The PDK used here is ASAP7 with modified .lib files: the timing, capacitance and power values were changed, while the .lef, .gds and wire RC files are unchanged. All results below are for the modified .lib, and differ from what the original PDK gives.

[src/rtl/acorn_init_seq.sv]
// rtl/acorn_init_seq.sv - ACORN-128 init sequencer: emits m_i, ca, cb for i = 0..1791, DW bits per beat
// Optional: ACORN_INIT_ZEROIZE_EN clears key/IV latches after each run and blanks m_out when not valid.
module acorn_init_seq #(
    parameter int DW    = 1,
    parameter int KEY_W = 128
) (
    input  logic             clk,
    input  logic             rst,
    input  logic             start,
    input  logic [KEY_W-1:0] key_in,
    input  logic [KEY_W-1:0] iv_in,
    output logic [DW-1:0]    m_out,
    output logic [DW-1:0]    ca_out,
    output logic [DW-1:0]    cb_out,
    output logic             out_valid,
    input  logic             out_ready,
    output logic             busy,
    output logic             done
);
    localparam int BEATS = 1792 / DW;
    localparam int CW    = $clog2(BEATS + 1);
    localparam int LW    = $clog2(DW);
    localparam int IW    = CW + LW;

    generate
        if (!(DW == 1 || DW == 8 || DW == 32)) begin : g_bad_dw
            $error("acorn_init_seq: DW must be 1, 8 or 32");
        end
        if (KEY_W != 128) begin : g_bad_key_w
            $error("acorn_init_seq: KEY_W must be 128");
        end
    endgenerate

    typedef enum logic [1:0] {
        S_IDLE,
        S_RUN,
        S_DONE
    } state_t;

    state_t           state;
    logic [CW-1:0]    cnt;
    logic [KEY_W-1:0] key_q;
    logic [KEY_W-1:0] iv_q;
    logic             accept;
    logic             last_beat;

    assign accept    = out_valid & out_ready;
    assign last_beat = (cnt == CW'(BEATS - 1));

    // DW divides 128, so a whole beat always comes from one 128-bit region (K, IV, or K again).
    function automatic logic [DW-1:0] beat_bits(
        input logic [KEY_W-1:0] key,
        input logic [KEY_W-1:0] iv,
        input logic [CW-1:0]    beat
    );
        logic [IW-1:0]    base;
        logic [KEY_W-1:0] word;
        logic [DW-1:0]    bits;
        base = IW'(beat) << LW;
        word = (base[IW-1:7] == (IW-7)'(1)) ? iv : key;
        bits = DW'(word >> base[6:0]);
        if (base == IW'(256)) begin
            bits[0] = ~bits[0];
        end
        return bits;
    endfunction

    always_ff @(posedge clk or posedge rst) begin
        if (rst) begin
            state     <= S_IDLE;
            cnt       <= '0;
            key_q     <= '0;
            iv_q      <= '0;
            m_out     <= '0;
            ca_out    <= '0;
            cb_out    <= '0;
            out_valid <= 1'b0;
            busy      <= 1'b0;
            done      <= 1'b0;
        end else begin
            done <= 1'b0;
            case (state)
                S_IDLE: begin
                    if (start) begin
                        key_q     <= key_in;
                        iv_q      <= iv_in;
                        cnt       <= '0;
                        m_out     <= beat_bits(key_in, iv_in, '0);
                        ca_out    <= '1;
                        cb_out    <= '1;
                        out_valid <= 1'b1;
                        busy      <= 1'b1;
                        state     <= S_RUN;
                    end
                end
                S_RUN: begin
                    if (accept) begin
                        if (last_beat) begin
                            ca_out    <= '0;
                            cb_out    <= '0;
                            out_valid <= 1'b0;
                            busy      <= 1'b0;
                            done      <= 1'b1;
                            state     <= S_DONE;
`ifdef ACORN_INIT_ZEROIZE_EN
                            m_out     <= '0;
`endif
                        end else begin
                            cnt   <= cnt + CW'(1);
                            m_out <= beat_bits(key_q, iv_q, cnt + CW'(1));
                        end
                    end
                end
                S_DONE: begin
`ifdef ACORN_INIT_ZEROIZE_EN
                    key_q <= '0;
                    iv_q  <= '0;
`endif
                    state <= S_IDLE;
                end
                default: state <= S_IDLE;
            endcase
        end
    end
endmodule

[config.mk]
export PLATFORM = asap7
export DESIGN_NAME = acorn_init_seq
export DESIGN_NICKNAME = d
export VERILOG_FILES = /design/src/rtl/acorn_init_seq.sv
export SDC_FILE = /design/constraint.sdc
export NUM_CORES = 1
export LEC_CHECK = 0
export BC_NLDM_LIB_FILES = /design/modified/asap7sc7p5t_AO_RVT_FF_nldm_211120.lib /design/modified/asap7sc7p5t_INVBUF_RVT_FF_nldm_220122.lib /design/modified/asap7sc7p5t_OA_RVT_FF_nldm_211120.lib /design/modified/asap7sc7p5t_SIMPLE_RVT_FF_nldm_211120.lib /design/modified/asap7sc7p5t_SEQ_RVT_FF_nldm_220123.lib
export BUFFER_PORTS_ARGS = -buffer_cell BUFx4_ASAP7_75t_R
export CORE_UTILIZATION = 58
export CORNER = BC
export DETAILED_ROUTE_END_ITERATION = 10
export PLACE_DENSITY = 0.79
export SLEW_MARGIN = 20
export SYNTH_ARGS = -nofsm -noshare
export SYNTH_HDL_FRONTEND = slang
export SYNTH_SLANG_ARGS = --single-unit
[constraint.sdc]
# times in ps, capacitances in fF
create_clock -name clk -period 980 [get_ports clk]
set_clock_uncertainty 15 [all_clocks]
set_input_delay 196 -clock clk [delete_from_list [all_inputs] [get_ports clk]]
set_output_delay 196 -clock clk [all_outputs]
set_load 1 [all_outputs]
[asap7_excerpts/config.mk]
# Some lines of asap7/config.mk
# The design's config.mk overrides what is set with ?=.
export DONT_USE_CELLS          = *x1p*_ASAP7* *xp*_ASAP7*
export DONT_USE_CELLS          += SDF* ICG*
export PLACE_DENSITY ?= 0.60
export MIN_ROUTING_LAYER       ?= M2
export MIN_CLK_ROUTING_LAYER   ?= M4
export MAX_ROUTING_LAYER       ?= M7
[asap7_excerpts/tech.lef]
# Some lines of asap7/lef/asap7_tech_1x_201209.lef
LAYER M1
  TYPE ROUTING ;
  DIRECTION VERTICAL ;
  PITCH 0.036 ;
  WIDTH 0.018 ;
END M1
LAYER M2
  TYPE ROUTING ;
  DIRECTION HORIZONTAL ;
  WIDTH 0.018 ;
  PITCH 0.045 0.036 ;
END M2
LAYER M3
  TYPE ROUTING ;
  DIRECTION VERTICAL ;
  PITCH 0.036 ;
  WIDTH 0.018 ;
END M3
LAYER M4
  TYPE ROUTING ;
  DIRECTION HORIZONTAL ;
  PITCH 0.048 ;
  WIDTH 0.024 ;
END M4
LAYER M5
  TYPE ROUTING ;
  DIRECTION VERTICAL ;
  PITCH 0.048 ;
  WIDTH 0.024 ;
END M5
LAYER M6
  TYPE ROUTING ;
  DIRECTION HORIZONTAL ;
  PITCH 0.064 ;
  WIDTH 0.032 ;
END M6
LAYER M7
  TYPE ROUTING ;
  DIRECTION VERTICAL ;
  PITCH 0.064 ;
  WIDTH 0.032 ;
  TYPE ROUTING ;
  DIRECTION VERTICAL ;
END M7
# Some lines of asap7/lef/asap7sc7p5t_28_R_1x_220121a.lef
SITE asap7sc7p5t
  CLASS CORE ;
  SIZE 0.054 BY 0.270 ;
END asap7sc7p5t
[asap7_excerpts/setRC.tcl]
# Some lines of asap7/setRC.tcl
# Resistance in kohm and capacitance in fF, per um of wire. Final timing uses extracted values instead.
set_layer_rc -layer M2 -resistance 4.62311E-02 -capacitance 1.84542E-01
set_layer_rc -layer M3 -resistance 3.63251E-02 -capacitance 1.53955E-01
set_layer_rc -layer M4 -resistance 2.03083E-02 -capacitance 1.89434E-01
set_layer_rc -layer M5 -resistance 1.93005E-02 -capacitance 1.71593E-01
set_layer_rc -layer M6 -resistance 1.18619E-02 -capacitance 1.76146E-01
set_layer_rc -layer M7 -resistance 1.25311E-02 -capacitance 1.47030E-01
set_wire_rc -signal -resistance 3.23151E-02 -capacitance 1.73323E-01
set_wire_rc -clock -resistance 5.13971E-02 -capacitance 1.44549E-01
[asap7_excerpts/modified/cells.lib]
/* Modified .lib (not the original ASAP7 values) */
/* An excerpt, not the whole library; the values are the modified ones that the flow read. It holds,
   for a selection of cell families, the type with the most instances after synthesis of the first
   run. It also covers part of the worst setup path after layout of the first run. Delay tables are
   given for some arcs of that path, cut to the rows and columns near its slews and loads. Where
   several tables fit an arc's edges, the slowest sets its delay; tables that set no delay on this
   path are left out. Further tables are examples, with their first few index points only. Units and
   nominal conditions, the same in each file, are given once. Other cells, attributes and tables are
   omitted. */
/* /design/modified/asap7sc7p5t_AO_RVT_FF_nldm_211120.lib (modified) */
library (asap7sc7p5t_AO_RVT_FF_nldm_211120) {
  delay_model : table_lookup;
  capacitive_load_unit (1,ff);
  leakage_power_unit : "1pW";
  time_unit : "1ps";
  voltage_unit : "1V";
  input_threshold_pct_fall : 50;
  input_threshold_pct_rise : 50;
  nom_voltage : 0.77;
  output_threshold_pct_fall : 50;
  output_threshold_pct_rise : 50;
  slew_lower_threshold_pct_fall : 10;
  slew_lower_threshold_pct_rise : 10;
  slew_upper_threshold_pct_fall : 90;
  slew_upper_threshold_pct_rise : 90;
  lu_table_template (delay_template_7x7_x1) {
    variable_1 : input_net_transition;
    variable_2 : total_output_net_capacitance;
  }
  cell (AO21x1_ASAP7_75t_R) {
    area : 0.08748;
    leakage_power () {
      value : 68.8927;
    }
    pin (Y) {
      direction : output;
      function : "(A1 * A2) + (B)";
      max_capacitance : 46.08;
    }
    pin (A1) {
      direction : input;
      capacitance : 0.558007;
      rise_capacitance : 0.558007;
      fall_capacitance : 0.550437;
    }
    pin (A2) {
      direction : input;
      capacitance : 0.570756;
      rise_capacitance : 0.570756;
      fall_capacitance : 0.570601;
    }
    pin (B) {
      direction : input;
      capacitance : 0.571017;
      rise_capacitance : 0.564136;
      fall_capacitance : 0.571017;
    }
  }
  cell (AOI21x1_ASAP7_75t_R) {
    area : 0.11664;
    pin (Y) {
      direction : output;
      function : "(!A1 * !B) + (!A2 * !B)";
      max_capacitance : 23.04;
      timing () {
        related_pin : "B";
        timing_sense : negative_unate;
        timing_type : combinational;
        when : "(A1 * !A2)";
        cell_rise (delay_template_7x7_x1) {
          index_1 ("5, 10");
          index_2 ("1.44, 2.88");
          values ( \
            "7.67093, 10.7155", \
            "8.87971, 11.9061" \
          );
        }
      }
    }
    pin (A1) {
      direction : input;
      capacitance : 1.11581;
      rise_capacitance : 1.10095;
      fall_capacitance : 1.11581;
    }
    pin (A2) {
      direction : input;
      capacitance : 0.980793;
      rise_capacitance : 0.979956;
      fall_capacitance : 0.980793;
    }
    pin (B) {
      direction : input;
      capacitance : 1.11746;
      rise_capacitance : 1.11746;
      fall_capacitance : 1.11522;
    }
  }
}
/* /design/modified/asap7sc7p5t_INVBUF_RVT_FF_nldm_220122.lib (modified) */
library (asap7sc7p5t_INVBUF_RVT_FF_nldm_211120) {
  lu_table_template (delay_template_7x7_x1) {
    variable_1 : input_net_transition;
    variable_2 : total_output_net_capacitance;
  }
  cell (BUFx2_ASAP7_75t_R) {
    area : 0.0729;
    leakage_power () {
      value : 73.9318;
    }
    pin (Y) {
      direction : output;
      function : "A";
      max_capacitance : 92.16;
    }
    pin (A) {
      direction : input;
      capacitance : 0.444322;
      rise_capacitance : 0.444322;
      fall_capacitance : 0.444064;
    }
  }
  cell (BUFx3_ASAP7_75t_R) {
    area : 0.08748;
    pin (Y) {
      direction : output;
      function : "A";
      max_capacitance : 92.16;
      timing () {
        related_pin : "A";
        timing_sense : positive_unate;
        timing_type : combinational;
        cell_fall (delay_template_7x7_x1) {
          index_1 ("40, 80, 160");
          index_2 ("23.04, 46.08, 92.16");
          values ( \
            "32.4497, 46.945, 75.8375", \
            "38.0806, 52.6092, 81.4034", \
            "45.9241, 60.3528, 89.1923" \
          );
        }
      }
    }
    pin (A) {
      direction : input;
      capacitance : 0.534005;
      rise_capacitance : 0.533892;
      fall_capacitance : 0.534005;
    }
  }
  cell (INVx1_ASAP7_75t_R) {
    area : 0.04374;
    leakage_power () {
      value : 25.4406;
    }
    pin (Y) {
      direction : output;
      function : "!A";
      max_capacitance : 46.08;
      timing () {
        related_pin : "A";
        timing_sense : negative_unate;
        timing_type : combinational;
        cell_rise (delay_template_7x7_x1) {
          index_1 ("5, 10, 20");
          index_2 ("0.72, 1.44");
          values ( \
            "5.50842, 7.60293", \
            "7.07598, 9.38648", \
            "9.29438, 12.3634" \
          );
        }
      }
    }
    pin (A) {
      direction : input;
      capacitance : 0.55381;
      rise_capacitance : 0.553779;
      fall_capacitance : 0.55381;
    }
  }
}
/* /design/modified/asap7sc7p5t_OA_RVT_FF_nldm_211120.lib (modified) */
library (asap7sc7p5t_OA_RVT_FF_nldm_211120) {
  lu_table_template (delay_template_7x7_x1) {
    variable_1 : input_net_transition;
    variable_2 : total_output_net_capacitance;
  }
  power_lut_template (power_template_7x7_x1) {
    variable_1 : input_transition_time;
    variable_2 : total_output_net_capacitance;
  }
  cell (OA21x2_ASAP7_75t_R) {
    area : 0.10206;
    leakage_power () {
      value : 54.4608;
    }
    pin (Y) {
      direction : output;
      function : "(A1 * B) + (A2 * B)";
      max_capacitance : 92.16;
      timing () {
        related_pin : "A2";
        timing_sense : positive_unate;
        timing_type : combinational;
        cell_fall (delay_template_7x7_x1) {
          index_1 ("10, 20");
          index_2 ("11.52, 23.04");
          values ( \
            "39.4659, 56.2452", \
            "43.1275, 59.8782" \
          );
        }
      }
      internal_power () {
        related_pin : "B";
        when : "(!A1 * A2)";
        rise_power (power_template_7x7_x1) {
          index_1 ("5, 10, 20");
          index_2 ("1.44, 2.88, 5.76");
          values ( \
            "0.236577, 0.247525, 0.259725", \
            "0.230148, 0.24037, 0.253219", \
            "0.224966, 0.232281, 0.236787" \
          );
        }
      }
    }
    pin (A1) {
      direction : input;
      capacitance : 0.451401;
      rise_capacitance : 0.445388;
      fall_capacitance : 0.451401;
    }
    pin (A2) {
      direction : input;
      capacitance : 0.473398;
      rise_capacitance : 0.473398;
      fall_capacitance : 0.473347;
    }
    pin (B) {
      direction : input;
      capacitance : 0.464514;
      rise_capacitance : 0.464514;
      fall_capacitance : 0.459354;
    }
  }
}
/* /design/modified/asap7sc7p5t_SIMPLE_RVT_FF_nldm_211120.lib (modified) */
library (asap7sc7p5t_SIMPLE_RVT_FF_nldm_250407) {
  lu_table_template (delay_template_7x7) {
    variable_1 : input_net_transition;
    variable_2 : total_output_net_capacitance;
  }
  power_lut_template (power_template_7x7) {
    variable_1 : input_transition_time;
    variable_2 : total_output_net_capacitance;
  }
  cell (AND3x1_ASAP7_75t_R) {
    area : 0.08748;
    cell_leakage_power : 33.5308;
    leakage_power () {
      value : 33.5308;
    }
    pin (Y) {
      direction : output;
      function : "(A * B * C)";
      max_capacitance : 46.08;
    }
    pin (A) {
      direction : input;
      capacitance : 0.646789;
      rise_capacitance : 0.645898;
      fall_capacitance : 0.646789;
    }
    pin (B) {
      direction : input;
      capacitance : 0.606323;
      rise_capacitance : 0.606323;
      fall_capacitance : 0.595263;
    }
    pin (C) {
      direction : input;
      capacitance : 0.638963;
      rise_capacitance : 0.638963;
      fall_capacitance : 0.627143;
    }
  }
  cell (AND4x1_ASAP7_75t_R) {
    area : 0.10206;
    pin (Y) {
      direction : output;
      function : "(A * B * C * D)";
      max_capacitance : 46.08;
      timing () {
        related_pin : "D";
        timing_sense : positive_unate;
        timing_type : combinational;
        cell_rise (delay_template_7x7) {
          index_1 ("5, 10, 20");
          index_2 ("0.72, 1.44");
          values ( \
            "24.5564, 27.8477", \
            "25.2369, 28.5251", \
            "26.4226, 29.7103" \
          );
        }
      }
    }
    pin (A) {
      direction : input;
      capacitance : 0.651014;
      rise_capacitance : 0.649824;
      fall_capacitance : 0.651014;
    }
    pin (B) {
      direction : input;
      capacitance : 0.60772;
      rise_capacitance : 0.60772;
      fall_capacitance : 0.597283;
    }
    pin (C) {
      direction : input;
      capacitance : 0.60599;
      rise_capacitance : 0.60599;
      fall_capacitance : 0.594626;
    }
    pin (D) {
      direction : input;
      capacitance : 0.623755;
      rise_capacitance : 0.623755;
      fall_capacitance : 0.61167;
    }
  }
  cell (NAND2x1_ASAP7_75t_R) {
    area : 0.08748;
    cell_leakage_power : 56.2276;
    leakage_power () {
      value : 56.2276;
    }
    pin (Y) {
      direction : output;
      function : "(!A) + (!B)";
      max_capacitance : 46.08;
      timing () {
        related_pin : "A";
        timing_sense : negative_unate;
        timing_type : combinational;
        cell_rise (delay_template_7x7) {
          index_1 ("5, 10");
          index_2 ("0.72, 1.44");
          values ( \
            "7.52229, 9.46448", \
            "9.11216, 11.066" \
          );
        }
      }
      internal_power () {
        related_pin : "B";
        rise_power (power_template_7x7) {
          index_1 ("5, 10, 20");
          index_2 ("0.72, 1.44, 2.88");
          values ( \
            "0.227913, 0.249183, 0.268644", \
            "0.20787, 0.226324, 0.247788", \
            "0.200784, 0.211824, 0.226634" \
          );
        }
      }
    }
    pin (A) {
      direction : input;
      capacitance : 1.07898;
      rise_capacitance : 1.07898;
      fall_capacitance : 1.04531;
    }
    pin (B) {
      direction : input;
      capacitance : 1.08055;
      rise_capacitance : 1.07894;
      fall_capacitance : 1.08055;
    }
  }
  cell (NOR2x1_ASAP7_75t_R) {
    area : 0.08748;
    cell_leakage_power : 27.9825;
    leakage_power () {
      value : 27.9825;
    }
    pin (Y) {
      direction : output;
      function : "(!A * !B)";
      max_capacitance : 46.08;
      timing () {
        related_pin : "A";
        timing_sense : negative_unate;
        timing_type : combinational;
        cell_rise (delay_template_7x7) {
          index_1 ("5, 10, 20");
          index_2 ("0.72, 1.44");
          values ( \
            "5.62883, 7.19599", \
            "6.63989, 8.25707", \
            "7.94246, 9.87059" \
          );
        }
      }
    }
    pin (A) {
      direction : input;
      capacitance : 0.784397;
      rise_capacitance : 0.75798;
      fall_capacitance : 0.784397;
    }
    pin (B) {
      direction : input;
      capacitance : 0.795017;
      rise_capacitance : 0.795017;
      fall_capacitance : 0.793606;
    }
  }
  cell (OR3x1_ASAP7_75t_R) {
    area : 0.08748;
    cell_leakage_power : 40.7718;
    leakage_power () {
      value : 40.7718;
    }
    pin (Y) {
      direction : output;
      function : "(A) + (B) + (C)";
      max_capacitance : 46.08;
      timing () {
        related_pin : "B";
        timing_sense : positive_unate;
        timing_type : combinational;
        cell_rise (delay_template_7x7) {
          index_1 ("10, 20");
          index_2 ("0.72, 1.44, 2.88");
          values ( \
            "7.87736, 9.25208, 11.8343", \
            "9.29722, 10.6979, 13.3036" \
          );
        }
      }
    }
    pin (A) {
      direction : input;
      capacitance : 0.666769;
      rise_capacitance : 0.666769;
      fall_capacitance : 0.665516;
    }
    pin (B) {
      direction : input;
      capacitance : 0.625451;
      rise_capacitance : 0.613489;
      fall_capacitance : 0.625451;
    }
    pin (C) {
      direction : input;
      capacitance : 0.659193;
      rise_capacitance : 0.645826;
      fall_capacitance : 0.659193;
    }
  }
  cell (TIEHIx1_ASAP7_75t_R) {
    area : 0.04374;
    cell_leakage_power : 0.423775;
    leakage_power () {
      value : 0.423775;
    }
    pin (H) {
      direction : output;
      function : "1";
    }
  }
  cell (XNOR2x2_ASAP7_75t_R) {
    area : 0.16038;
    cell_leakage_power : 84.9008;
    leakage_power () {
      value : 84.9008;
    }
    pin (Y) {
      direction : output;
      function : "(A * B) + (!A * !B)";
      max_capacitance : 92.16;
      timing () {
        related_pin : "A";
        timing_sense : non_unate;
        timing_type : combinational;
        cell_rise (delay_template_7x7) {
          index_1 ("5, 10, 20");
          index_2 ("1.44, 2.88");
          values ( \
            "25.9191, 28.7534", \
            "27.3634, 30.2044", \
            "29.8911, 32.7285" \
          );
        }
      }
    }
    pin (A) {
      direction : input;
      capacitance : 0.790035;
      rise_capacitance : 0.785356;
      fall_capacitance : 0.790035;
    }
    pin (B) {
      direction : input;
      capacitance : 0.740468;
      rise_capacitance : 0.740468;
      fall_capacitance : 0.670298;
    }
  }
}
/* /design/modified/asap7sc7p5t_SEQ_RVT_FF_nldm_220123.lib (modified) */
library (asap7sc7p5t_SEQ_RVT_FF_nldm_220123) {
  lu_table_template (delay_template_7x7) {
    variable_1 : input_net_transition;
    variable_2 : total_output_net_capacitance;
  }
  power_lut_template (passive_power_template_7x1) {
    variable_1 : input_transition_time;
  }
  cell (DFFASRHQNx1_ASAP7_75t_R) {
    area : 0.37908;
    leakage_power () {
      value : 181.137;
    }
    pin (QN) {
      direction : output;
      function : "IQN";
      max_capacitance : 46.08;
      timing () {
        related_pin : "CLK";
        timing_sense : non_unate;
        timing_type : rising_edge;
        cell_fall (delay_template_7x7) {
          index_1 ("5, 10");
          index_2 ("5.76, 11.52, 23.04, 46.08");
          values ( \
            "37.7812, 48.1902, 66.7711, 102.68", \
            "38.8097, 49.2183, 67.7832, 103.678" \
          );
        }
      }
    }
    pin (CLK) {
      direction : input;
      capacitance : 0.533341;
      rise_capacitance : 0.533341;
      fall_capacitance : 0.533135;
      internal_power () {
        when : "(!D * !RESETN * !SETN * !QN)";
        rise_power (passive_power_template_7x1) {
          index_1 ("5, 10");
          values ( \
            "0.41478, 0.408778" \
          );
        }
      }
    }
    pin (D) {
      direction : input;
      capacitance : 0.660835;
      rise_capacitance : 0.660835;
      fall_capacitance : 0.657742;
    }
    pin (RESETN) {
      direction : input;
      capacitance : 0.851084;
      rise_capacitance : 0.851084;
      fall_capacitance : 0.848321;
    }
    pin (SETN) {
      direction : input;
      capacitance : 1.23433;
      rise_capacitance : 1.23184;
      fall_capacitance : 1.23433;
    }
    ff (IQN,IQNN) {
      clear : "!SETN";
      clocked_on : "CLK";
      next_state : "!D";
      preset : "!RESETN";
    }
  }
}
# results with the modified .lib
[Cells and area after synthesis of the first run, for the excerpt's cell types]
Instances and area
  NAND2x1: count 280, area of all instances 24.494 sq um
  OA21x2: count 277, area of all instances 28.271 sq um
  DFFASRHQNx1: count 272, area of all instances 103.110 sq um
  BUFx2: count 114, area of all instances 8.311 sq um
  AND3x1: count 75, area of all instances 6.561 sq um
  AO21x1: count 49, area of all instances 4.287 sq um
  OR3x1: count 41, area of all instances 3.587 sq um
  INVx1: count 16, area of all instances 0.700 sq um
  AND4x1: count 10, area of all instances 1.021 sq um
  AOI21x1: count 6, area of all instances 0.700 sq um
  NOR2x1: count 6, area of all instances 0.525 sq um
  BUFx3: count 5, area of all instances 0.437 sq um
  XNOR2x2: count 4, area of all instances 0.642 sq um
  TIEHIx1: count 1, area of all instances 0.044 sq um
  types not in the excerpt (26): count 235, area of all instances 29.860 sq um
  all cells: count 1391, area of all instances 212.547 sq um

[Worst setup path after layout of the first run, arc by arc]
Loads are pin plus wire capacitance. Wire resistance can move a delay away from a plain table lookup.
Launch
  kind: reg-to-reg
  launch clock arrival: 56.3 ps
Arcs
  DFFASRHQNx1: pins CLK->QN, edges rise->fall, input wire delay 0.0 ps, slew at the input 8.5 ps, fanout 21, output load 20.41 fF, cell delay 58.2 ps
  OR4x1: pins C->Y, edges fall->fall, input wire delay 1.2 ps, slew at the input 82.5 ps, fanout 5, output load 3.82 fF, cell delay 30.2 ps
  OA21x2: pins A2->Y, edges fall->fall, input wire delay 0.4 ps, slew at the input 18.5 ps, fanout 25, output load 22.69 fF, cell delay 55.7 ps
  BUFx3: pins A->Y, edges fall->fall, input wire delay 5.9 ps, slew at the input 82.3 ps, fanout 61, output load 52.60 fF, cell delay 34.9 ps
  OA211x2: pins C->Y, edges fall->fall, input wire delay 50.3 ps, slew at the input 167.8 ps, fanout 1, output load 0.89 fF, cell delay 84.3 ps
  OR3x1: pins C->Y, edges fall->fall, input wire delay 0.1 ps, slew at the input 17.8 ps, fanout 1, output load 0.38 fF, cell delay 13.7 ps
  OA211x2: pins C->Y, edges fall->fall, input wire delay 0.0 ps, slew at the input 5.8 ps, fanout 1, output load 0.63 fF, cell delay 31.7 ps
  OA33x2: pins A1->Y, edges fall->fall, input wire delay 0.1 ps, slew at the input 14.0 ps, fanout 1, output load 1.14 fF, cell delay 37.4 ps
  AO31x2: pins A2->Y, edges fall->fall, input wire delay 0.1 ps, slew at the input 13.5 ps, fanout 1, output load 1.83 fF, cell delay 13.3 ps
  AOI21x1: pins B->Y, edges fall->rise, input wire delay 0.3 ps, slew at the input 7.0 ps, fanout 2, output load 2.16 fF, cell delay 9.6 ps
  AND4x1: pins D->Y, edges rise->rise, input wire delay 0.3 ps, slew at the input 15.6 ps, fanout 1, output load 0.78 fF, cell delay 26.1 ps
  OR3x1: pins B->Y, edges rise->rise, input wire delay 0.1 ps, slew at the input 12.8 ps, fanout 1, output load 1.07 fF, cell delay 8.9 ps
  AOI22x1: pins B1->Y, edges rise->fall, input wire delay 0.1 ps, slew at the input 6.2 ps, fanout 1, output load 0.74 fF, cell delay 6.1 ps
End of the path
  arrival: 525.3 ps
  required time: 1015.7 ps
  path slack: 490.4 ps

# results with the modified .lib
==> results of run 1 <==
critical path, cell delays in order, from the launching register on:
cell,delay [ps]
DFFASRHQNx1,58
OR4x1,30
OA21x2,56
BUFx3,35
OA211x2,84
OR3x1,14
OA211x2,32
OA33x2,37
AO31x2,13
AOI21x1,10
AND4x1,26
OR3x1,9
AOI22x1,6
synthesized netlist by cell type, types with 4 or more instances:
library cell / number / area [um2]
OR2x2: 9 / 0.787
OA22x2: 5 / 0.729
AND2x2: 41 / 3.59
AOI22x1: 9 / 1.31
AOI221x1: 5 / 1.02
BUFx2: 114 / 8.31
DFFASRHQNx1: 272 / 103
AND4x1: 10 / 1.02
XNOR2x2: 4 / 0.642
OA211x2: 39 / 4.55
AND3x1: 75 / 6.56
AOI21x1: 6 / 0.700
OA33x2: 7 / 1.02
OA21x2: 277 / 28.3
BUFx3: 5 / 0.437
OR3x1: 41 / 3.59
INVx1: 16 / 0.700
AO221x1: 26 / 3.79
NOR2x1: 6 / 0.525
OAI21x1: 18 / 2.10
AO21x1: 49 / 4.29
AOI211x1: 23 / 4.02
OR4x1: 26 / 2.65
NAND2x1: 280 / 24.5
layout make-up:
class | instances | area (um2)
Sequential cell | 272 | 103
Inverter | 17 | 0.787
Tap cell | 140 | 4.08
Tie cell | 272 | 11.9
Fill cell | 1904 | 103
Clock inverter | 13 | 0.904
Multi-Input combinational cell | 977 | 99.4
Clock buffer | 60 | 8.47
Timing Repair Buffer | 280 | 29.3
per-stage QoR:
step / setup WS [ps] / cells / cell area, um2 / utilization
6_report: 490 / 2031 / 258 / 0.714
5_1_grt: 492 / 2031 / 258 / 0.714
4_1_cts: 521 / 2028 / 257 / 0.711
3_5_place_dp: 524 / 1955 / 248 / 0.686
3_3_place_gp: 527 / 1955 / 248 / 0.686
2_1_floorplan: 160 / 1662 / 224 / -
state kept, by name (all words and copies together) (netlist names):
register	cells
state	2
done	1
iv_q	128
key_q	128
m_out	1
cnt	11
busy	1
how the worst max path moves through the flow:
stage | endpoint | slack (ps)
after floorplan | busy$_DFFE_PP0P_ | 160
after global placement | m_out$_DFFE_PP0P_ | 527
after detailed placement | m_out$_DFFE_PP0P_ | 524
after CTS | m_out$_DFFE_PP0P_ | 521
after global routing | m_out$_DFFE_PP0P_ | 492
final | m_out$_DFFE_PP0P_ | 490
power by group:
group	internal [mW]	switching, mW	total, mW
Combinational	0.470	0.301	0.771
Sequential	0.757	0.119	0.876
Clock	0.246	0.160	0.406
Total	1.47	0.581	2.05
per-layer routing:
layer,part of all wire,up-vias,track usage
M1,-,5581,-
M2,0.33,8678,0.339
M3,0.47,1426,0.264
M4,0.15,233,0.0418
M5,0.044,0,0.0436
M6,0,0,0
M7,0,-,0
kinds of logic after synthesis:
family,Yosys count
AND/OR/NAND/NOR,495
AO/OA/AOI/OAI,476
buffers and inverters,141
other,1
flip-flops,272
XOR/XNOR,6
==> metrics.txt, run 1 <==
Routed Antenna Nets 0; Reg2Reg Setup Slack slightly below 500 ps; final WL around 5200 um; Routed WL per cell around 2.6 um; die area around 450 um2; RD Place Congestion 0.576; min-delay src busy$_DFFE_PP0P_; Core Region 361 um2; leak pwr 100 nW; main combinational cell family by area after synthesis compound AO/OA/AOI/OAI gates; Vias around 16000; CTS tree built; post-synthesis simple-gate area fraction 0.208; post-synthesis adder-cell area fraction 0; dpl hpwl ~3500 um; largest net degree at the start of global routing 131; CP Capture Type flop; Top FF cell, synth DFFASRHQNx1; Antenna Cells 0; drt initial violations between 500 and 600; worst r2r dst m_out$_DFFE_PP0P_; sequential area share after synthesis 0.485; CP Data Required Time around 1000 ps; CP Launch Point cnt[0]$_DFFE_PP0P_; # port buffers around 270; Synth async-reset ratio 1.00; post-cts resize count 0; gr usage total 0.139; nets@finish 2121; Power Dens Cells 7960 mW/mm2; M2 WL ~1700 um; R2R cell count 12; Setup Fix Bufs, Post-CTS 0; drt via density 7.84; unrepaired setup endpoints after global routing no; layout overhead on the synthesized area 21.4%; crit share post-route 0.500; Worst-Skew Late Latency a little under 60 ps; cell count after synthesis around 1400; Initial Utilization 0.588; Hold Path Class flop to flop; Worst Setup Start Kind flop; CTS root buf BUFx4; DRC violations left 0; CTS sink cnt around 270; CP max FO about 60; M3 routed WL between 2000 and 2500 um; share of cells above drive strength 1 0.396; Rows 70; max-cap violations 0; TritonCTS Buffers 41; register bit count reported by yosys 272; Yosys warning count 1; Distinct cells, synth 40; post-synthesis cell area around 210 um2; Die Ht 21.1 um; TritonRoute pass-1 iters 4; f_max 2.04 GHz; die width around 21 um; Worst Path Arrival approximately 530 ps; Syn Area/Cell 0.153 um2; Fin Setup TNS 0 ps; commonest non-fill, non-tap cell in the layout NAND2x1; GR Overflow Total 0; IO Pins about 270; RR Startpoint cnt[0]$_DFFE_PP0P_; M4 routed WL around 800 um; area fraction in compound gates after synthesis 0.254; Rel. slew slack 0.303; Hold Vio Cnt, Final 0; vias in the first global route around 14000; Hold Path Depth 1; Hold Buf Count CTS 0; first-pass GRT wire length slightly below 8000 um; Bufs on Longest Clock Path 3; H-tree lvl count 2; most frequent cells in the layout 279 x NAND2x1, 277 x OA21x2, 272 x DFFASRHQNx1, 272 x TIEHIx1, 270 x BUFx4; Total Power slightly above 2 mW; Final Setup Violations 0; Setup CP Type flop to flop; Tmin final around 500 ps; Hold Path End busy$_DFFE_PP0P_; Final Slew Violations 0; Slew @ Worst Pin 223 ps; Worst-path clk slew between 8 and 9 ps; worst hold margin roughly 14 ps; VDD IR max 2010 uV; outcome finished, final reports clean; xor/xnor cell area share of the yosys netlist 0.00453
(Power assumes the default switching activity.)
==> inputs of run 2 (changes only) <==
--- a/config.mk
+++ b/config.mk
@@ -5,12 +5,13 @@
 export SDC_FILE = /design/constraint.sdc
 export NUM_CORES = 1
 export LEC_CHECK = 0
+export ABC_AREA = 1
 export BC_NLDM_LIB_FILES = /design/modified/asap7sc7p5t_AO_RVT_FF_nldm_211120.lib /design/modified/asap7sc7p5t_INVBUF_RVT_FF_nldm_220122.lib /design/modified/asap7sc7p5t_OA_RVT_FF_nldm_211120.lib /design/modified/asap7sc7p5t_SIMPLE_RVT_FF_nldm_211120.lib /design/modified/asap7sc7p5t_SEQ_RVT_FF_nldm_220123.lib
 export BUFFER_PORTS_ARGS = -buffer_cell BUFx4_ASAP7_75t_R
 export CORE_UTILIZATION = 58
 export CORNER = BC
 export DETAILED_ROUTE_END_ITERATION = 10
-export PLACE_DENSITY = 0.79
+export PLACE_DENSITY = 0.78
 export SLEW_MARGIN = 20
 export SYNTH_ARGS = -nofsm -noshare
 export SYNTH_HDL_FRONTEND = slang
==> constraint.sdc (replaced) <==
# times in ps, capacitances in fF
create_clock -name clk -period 480 [get_ports clk]
set_clock_uncertainty 15 [all_clocks]
set_input_delay 96 -clock clk [delete_from_list [all_inputs] [get_ports clk]]
set_output_delay 96 -clock clk [all_outputs]
set_load 1 [all_outputs]
# results with the modified .lib
==> run 2 against run 1 <==
Compared with the run above: critical endpoint unchanged; die area up 3.6%; hold slack improved by 1.0 ps; highest routed layer unchanged; largest cell class is now multi-input gates; final cell count rose by 10%; clock power rose by 100%.
==> metrics.txt, run 2 <==
Worst Path Arrival 452 ps (-73 ps); Worst-Skew Late Latency 57 ps (about the same); CTS root buf BUFx4; crit share post-route 0.864 (+0.365); Top FF cell, synth DFFASRHQNx1; share of cells above drive strength 1 0.197 (-0.199); largest net degree at the start of global routing 116 (-11%); worst hold margin 15.1 ps (+1.02 ps); TritonCTS Buffers 42 (+2.4%); Antenna Cells 0 (unchanged); Setup Fix Bufs, Post-CTS 0 (unchanged); Synth async-reset ratio 1.00 (unchanged); CP Data Required Time 517 ps (-498 ps); vias in the first global route 14723 (+1.9%); Core Region 379 um2 (+4.9%); Setup CP Type flop to flop; NetSw 0.690 mW (+19%); Worst-path clk slew 9 ps (about the same); VDD IR max 2950 uV (+47%); Syn Area/Cell 0.141 um2 (-7.9%); multi-input logic area 104 um2 (+4.8%); worst-path cell chain NOR2x2 -> NAND2x2 -> NOR2x1 -> AOI21x1 -> NOR3x2 -> INVx2 -> NOR2x2 -> BUFx6f -> NAND2x1 -> AOI21x1 -> NAND2x1 -> OR2x2 -> AOI21x1 -> AOI21x1 -> NAND2x1 -> NAND2x1 -> AOI21x1 -> INVx1 -> AOI21x1 -> OR2x2; outcome finished, final reports clean; CTS tree built; min-delay src busy$_DFFE_PP0P_; post-cts resize count 0 (unchanged); area leader, netlist DFFASRHQNx1; Yosys warning count 1 (unchanged); area fraction in compound gates after synthesis 0.241 (-0.0126); largest cells by area after synthesis DFFASRHQNx1 47%, NOR2x1 15%, AO21x1 11%, AOI21x1 8.5%, BUFx2 3.3%; top flop regs iv_q: 128 flops, key_q: 128 flops, cnt: 11 flops; Slew @ Worst Pin 250 ps (+27.6 ps); main combinational cell family by area after synthesis compound AO/OA/AOI/OAI gates; GR Overflow Total 0 (unchanged); Final Setup Violations 0 (unchanged); Crit-path slowest cell DFFASRHQNx1; Bufs on Longest Clock Path 3 (unchanged); Worst Setup Start Kind flop; Hold Vio Cnt, Final 0 (unchanged); Power Dens Cells 8930 mW/mm2 (+12%); register bit count reported by yosys 272 (unchanged); sequential area share after synthesis 0.466 (-0.0187); Routed WL per cell 2.28 um (-11%); Vias 15766 (-0.95%); cell count after synthesis 1571 (+13%); worst r2r dst m_out$_DFFE_PP0P_; Routed Antenna Nets 0 (unchanged); post-synthesis simple-gate area fraction 0.226 (+0.0173); nets@finish 2329 (+9.8%); Synth top area share 0.466 (-0.0187); dpl hpwl 3550 um (+1.5%); final WL 5100 um (-2.3%); Hold Buf Count CTS 0 (unchanged); max-cap violations 0 (unchanged); combinational share of power 0.274 (-0.102); drt initial violations 448 (-20%); f_max 2.41 GHz (+18%); layout overhead on the synthesized area 21.5% (about the same); Tmin final 415 ps (-74.7 ps); switching share of power 0.288 (+0.00513); Reg2Reg Setup Slack 65 ps (-425 ps); Fin Setup TNS 0 ps (unchanged); post-synthesis cell area 221 um2 (+4.0%); DRC violations left 0 (unchanged); R2R cell count 20 (+8); CP Capture Type flop; xor/xnor cell area share of the yosys netlist 0.00363 (-0.000900); most numerous cell in the Yosys netlist NOR2x1; leak pwr 116 nW (+16%); top cells by count, synth 371 x NOR2x1, 283 x AO21x1, 272 x DFFASRHQNx1, 161 x AOI21x1, 130 x INVx1; RD Place Congestion 0.583 (+1.1%); Reg power frac 0.387 (-0.040); internal power 1.71 mW (+16%); first-pass GRT wire length 7920 um (-0.49%); clock power share 0.339 (+0.141); post-synthesis adder-cell area fraction 0 (unchanged); CTS sink cnt 272 (unchanged); most frequent cells in the layout 371 x NOR2x1, 283 x AO21x1, 272 x DFFASRHQNx1, 272 x TIEHIx1, 270 x BUFx4; Hold Path Depth 1 (unchanged); unrepaired setup endpoints after global routing no; Filler cells 2046 (+7.5%); RR Startpoint cnt[1]$_DFFE_PP0P_; CP max FO 47 (-23%); Rows 72 (+2.9%); Critical Path Most Common Cell AOI21x1; Rel. slew slack 0.217 (-0.0862); IO Pins 266 (unchanged); # port buffers 265 (unchanged); register area 103 um2 (unchanged); Hold Path Class flop to flop; drt via density 7.04 (-10%); cell family with most CP delay simple AND/OR/NAND/NOR gates; commonest non-fill, non-tap cell in the layout NOR2x1; Final Util 0.709 (-0.00560); H-tree lvl count 2 (unchanged); Die Ht 21.5 um (+1.8%); Initial Utilization 0.583 (-0.00500); gr usage total 0.135 (-0.00384); Max stage delay on crit path 57 ps (-27 ps); Worst Path Buf+Inv 3 (+2); Final Slew Violations 0 (unchanged); die width 21.5 um (+1.8%); TritonRoute pass-1 iters 4 (unchanged); Distinct cells, synth 28 (-30%); die area 463 um2 (+3.6%); Hold Path End busy$_DFFE_PP0P_
[run 2: cell count changes in the layout (fill, tap and decap cells not counted), sizes merged, moves of 121 or more]
cell / previous run / this run
AO21: 49 / 283
AOI21: 6 / 161
INV: 30 / 151
NAND2: 280 / 63
NOR2: 6 / 374
OA21: 277 / 0
[run 2: area by class of cell]
| type | count | area share |
|---|---|---|
| Multi-Input combinational cell | 1057 | 0.388 |
| Sequential cell | 272 | 0.384 |
| Timing Repair Buffer | 291 | 0.112 |
| Tie cell | 272 | 0.0443 |
| Clock buffer | 52 | 0.0296 |
| Inverter | 133 | 0.0222 |
| Tap cell | 144 | 0.0156 |
| Clock inverter | 18 | 0.00440 |
[run 2: worst max path at each step]
stage                     slack [ps]  depth (start not counted)                from                 to
after floorplan                   66                          1                 rst   busy$_DFFE_PP0P_
after global placement            97                         20  cnt[1]$_DFFE_PP0P_  m_out$_DFFE_PP0P_
after detailed placement          91                         20  cnt[1]$_DFFE_PP0P_  m_out$_DFFE_PP0P_
after CTS                         82                         20  cnt[1]$_DFFE_PP0P_  m_out$_DFFE_PP0P_
after global routing              55                         20  cnt[1]$_DFFE_PP0P_  m_out$_DFFE_PP0P_
final                             65                         20  cnt[1]$_DFFE_PP0P_  m_out$_DFFE_PP0P_
[run 2: power by group through the flow]
stage	Combinational (mW)	Sequential (mW)	Clock [mW]
global route	0.686	0.927	0.846
floorplan	0.470	0.958	0
CTS	0.655	0.929	0.816
global placement	0.651	0.944	0
detailed placement	0.654	0.944	0
finish	0.657	0.928	0.812
[run 2: cells by family after synthesis]
group                     Yosys count
other                               1
AOI/OAI and AO/OA                 523
xor gates and xnor gates            5
and+or+nand+nor                   529
buffers and inverters             241
DFF                               272
[run 2: stage by stage]
stage               power (mW)  area (um2)  cells  setup WS, ps
finish                    2.40         269   2239          65.1
CTS                       2.40         268   2238          81.7
detailed placement        1.60         259   2168          90.9
global placement          1.60         259   2168          97.3
floorplan                 1.43         233   1842          65.9
global route              2.46         269   2239          54.5
[run 2: layer usage]
layer,track usage,wire length (um),vias up
M4,0.0388,656,200
M1,-,-,5821
M7,0,0,-
M2,0.326,1740,8604
M6,0,0,0
M5,0.0295,171,0
M3,0.271,2520,1141
[run 2: worst register-to-register path, stage delays in order (launching register included)]
cell,delay (ps)
DFFASRHQNx1,57
NOR2x2,21
NAND2x2,15
NOR2x1,14
AOI21x1,12
NOR3x2,34
INVx2,19
NOR2x2,31
BUFx6f,38
NAND2x1,51
AOI21x1,9
NAND2x1,13
OR2x2,11
AOI21x1,6
AOI21x1,9
NAND2x1,12
NAND2x1,12
AOI21x1,6
INVx1,8
AOI21x1,6
OR2x2,11
==> inputs of run 3 (changes only) <==
--- a/config.mk
+++ b/config.mk
@@ -5,13 +5,12 @@
 export SDC_FILE = /design/constraint.sdc
 export NUM_CORES = 1
 export LEC_CHECK = 0
-export ABC_AREA = 1
 export BC_NLDM_LIB_FILES = /design/modified/asap7sc7p5t_AO_RVT_FF_nldm_211120.lib /design/modified/asap7sc7p5t_INVBUF_RVT_FF_nldm_220122.lib /design/modified/asap7sc7p5t_OA_RVT_FF_nldm_211120.lib /design/modified/asap7sc7p5t_SIMPLE_RVT_FF_nldm_211120.lib /design/modified/asap7sc7p5t_SEQ_RVT_FF_nldm_220123.lib
 export BUFFER_PORTS_ARGS = -buffer_cell BUFx4_ASAP7_75t_R
 export CORE_UTILIZATION = 58
 export CORNER = BC
 export DETAILED_ROUTE_END_ITERATION = 10
-export PLACE_DENSITY = 0.78
+export PLACE_DENSITY = 0.79
 export SLEW_MARGIN = 20
 export SYNTH_ARGS = -nofsm -noshare
 export SYNTH_HDL_FRONTEND = slang
# results with the modified .lib
==> run 3 against run 2 <==
Compared with the run above: die area down 3.5%; clock power down 2%; sequential power up 94%; hold slack worse by 1.9 ps; routed wire length grew 2.8%; global-route usage is 0.43 points higher; final cell count decreased by 8.7%.
==> metrics.txt, run 3 (synthesis results as in run 1) <==
CP max FO 39 (-17%); cell family with most CP delay simple AND/OR/NAND/NOR gates; Setup Fix Bufs, Post-CTS 0 (unchanged); RD Place Congestion 0.602 (+3.3%); crit share post-route 0.828 (-0.0362); Max stage delay on crit path 69 ps (+12 ps); internal power 2.99 mW (+75%); RR Startpoint cnt[0]$_DFFE_PP0P_; drt via density 7.79 (+11%); Antenna Cells 0 (unchanged); IO Pins 266 (unchanged); Slew @ Worst Pin 231 ps (-19.8 ps); unrepaired setup endpoints after global routing no; Worst Path Arrival 430 ps (-23 ps); Bufs on Longest Clock Path 3 (unchanged); Final Slew Violations 0 (unchanged); Worst Path Buf+Inv 1 (-2); Hold Path Class flop to flop; TritonCTS Buffers 40 (-4.8%); outcome finished, final reports clean; CTS tree built; CTS sink cnt 272 (unchanged); M2 WL 1810 um (+3.5%); vias in the first global route 14513 (-1.4%); layout overhead on the synthesized area 21.9%; Vias 15937 (+1.1%); VDD IR max 3790 uV (+28%); Die Ht 21.1 um (-1.8%); Tmin final 397 ps (-17.4 ps); dpl hpwl 3680 um (+3.5%); Worst-path clk slew 9 ps (about the same); die area 447 um2 (-3.5%); Crit-path slowest cell NAND2x1; gr usage total 0.139 (+0.00428); nets@finish 2141 (-8.1%); commonest non-fill, non-tap cell in the layout NAND2x1; Reg power frac 0.432 (+0.045); share of cells above drive strength 1 0.401 (+0.204); max-cap violations 0 (unchanged); top flop regs iv_q: 128 flops, key_q: 128 flops, cnt: 11 flops; M4 routed WL 725 um (+11%); Routed WL per cell 2.56 um (+13%); Final Setup Violations 0 (unchanged); post-cts resize count 0 (unchanged); Setup CP Type flop to flop; min-delay src busy$_DFFE_PP0P_; largest net degree at the start of global routing 123 (+6.0%); Hold Vio Cnt, Final 0 (unchanged); f_max 2.52 GHz (+4.4%); die width 21.1 um (-1.8%); worst slack, placed 96.7 ps (+5.73 ps); Rows 70 (-2.8%); leak pwr 101 nW (-13%); CP Data Required Time 512 ps (-5 ps); switching share of power 0.283 (-0.00528); drt initial violations 407 (-9.2%); Rel. slew slack 0.279 (+0.0620); TritonRoute pass-1 iters 4 (unchanged); Worst-Skew Late Latency 56 ps (about the same); Hold Buf Count CTS 0 (unchanged); Reg2Reg Setup Slack 83 ps (+17 ps); M3 routed WL 2480 um (-1.5%); worst-path cell chain BUFx3 -> NAND2x1 -> NAND2x1 -> AO221x1 -> OA211x2 -> OR4x1 -> OA211x2 -> OAI22x1 -> AOI221x1 -> OR3x1 -> AOI22x1; Hold Path Depth 1 (unchanged); clock power share 0.191 (-0.148); Initial Utilization 0.588 (+0.00500); CTS root buf BUFx4; NetSw 1.18 mW (+70%); DRC violations left 0 (unchanged); CP Capture Type flop; H-tree lvl count 2 (unchanged); Hold Path End busy$_DFFE_PP0P_; Routed Antenna Nets 0 (unchanged); final non-filler cell total 2045 (-8.7%); R2R cell count 11 (-45%); Core Region 361 um2 (-4.7%); Inst Count DP 1978 (-8.8%); combinational share of power 0.376 (+0.102); most frequent cells in the layout 279 x NAND2x1, 277 x OA21x2, 272 x DFFASRHQNx1, 272 x TIEHIx1, 270 x BUFx4; first-pass GRT wire length 7980 um (+0.85%); Worst Setup Start Kind flop; GR Overflow Total 0 (unchanged); final WL 5240 um (+2.8%); post-route setup slack 82.5 ps (+17.4 ps); # port buffers 265 (unchanged); worst r2r dst m_out$_DFFE_PP0P_; Power Dens Cells 16100 mW/mm2 (+80%); Fin Setup TNS 0 ps (unchanged)
## run 3: metal layers
metal  GRT usage  share of wire  vias to the layer above
M1             -              -                     5615
M2         0.339           0.34                     8786
M3         0.268           0.47                     1323
M4        0.0408           0.14                      213
M5        0.0423          0.042                        0
M6             0              0                        0
M7             0              0                        -
## run 3: layout make-up
| type | instances | area, um2 |
|---|---|---|
| Clock buffer | 56 | 8.12 |
| Clock inverter | 10 | 0.642 |
| Fill cell | 1872 | 102 |
| Inverter | 17 | 0.831 |
| Multi-Input combinational cell | 977 | 99.4 |
| Sequential cell | 272 | 103 |
| Tap cell | 140 | 4.08 |
| Tie cell | 272 | 11.9 |
| Timing Repair Buffer | 301 | 31.0 |
## run 3: power groups by stage
| stage | sequential, mW | clock [mW] | combinational (mW) |
|---|---|---|---|
| CTS | 1.80 | 0.800 | 1.56 |
| detailed placement | 1.81 | 0 | 1.55 |
| floorplan | 1.77 | 0 | 1.36 |
| global placement | 1.81 | 0 | 1.53 |
| finish | 1.80 | 0.797 | 1.57 |
| global route | 1.81 | 0.831 | 1.62 |
## run 3: stage by stage
step	total power, mW	utilization	hold WS, ps	area [um2]
2_1_floorplan	3.13	-	9.61	224
3_3_place_gp	3.34	0.692	12.4	250
3_5_place_dp	3.36	0.692	13.0	250
4_1_cts	4.15	0.716	13.1	259
5_1_grt	4.26	0.717	14.4	259
6_report	4.16	0.717	13.2	259
## run 3: how the worst max path moves through the flow
stage	cells past startpoint	start	slack [ps]	endpoint
2_1_floorplan	1	rst	66	busy$_DFFE_PP0P_
3_3_place_gp	11	cnt[0]$_DFFE_PP0P_	102	m_out$_DFFE_PP0P_
3_5_place_dp	11	cnt[0]$_DFFE_PP0P_	97	m_out$_DFFE_PP0P_
4_1_cts	11	cnt[0]$_DFFE_PP0P_	96	m_out$_DFFE_PP0P_
5_1_grt	11	cnt[0]$_DFFE_PP0P_	76	m_out$_DFFE_PP0P_
6_report	11	cnt[0]$_DFFE_PP0P_	83	m_out$_DFFE_PP0P_
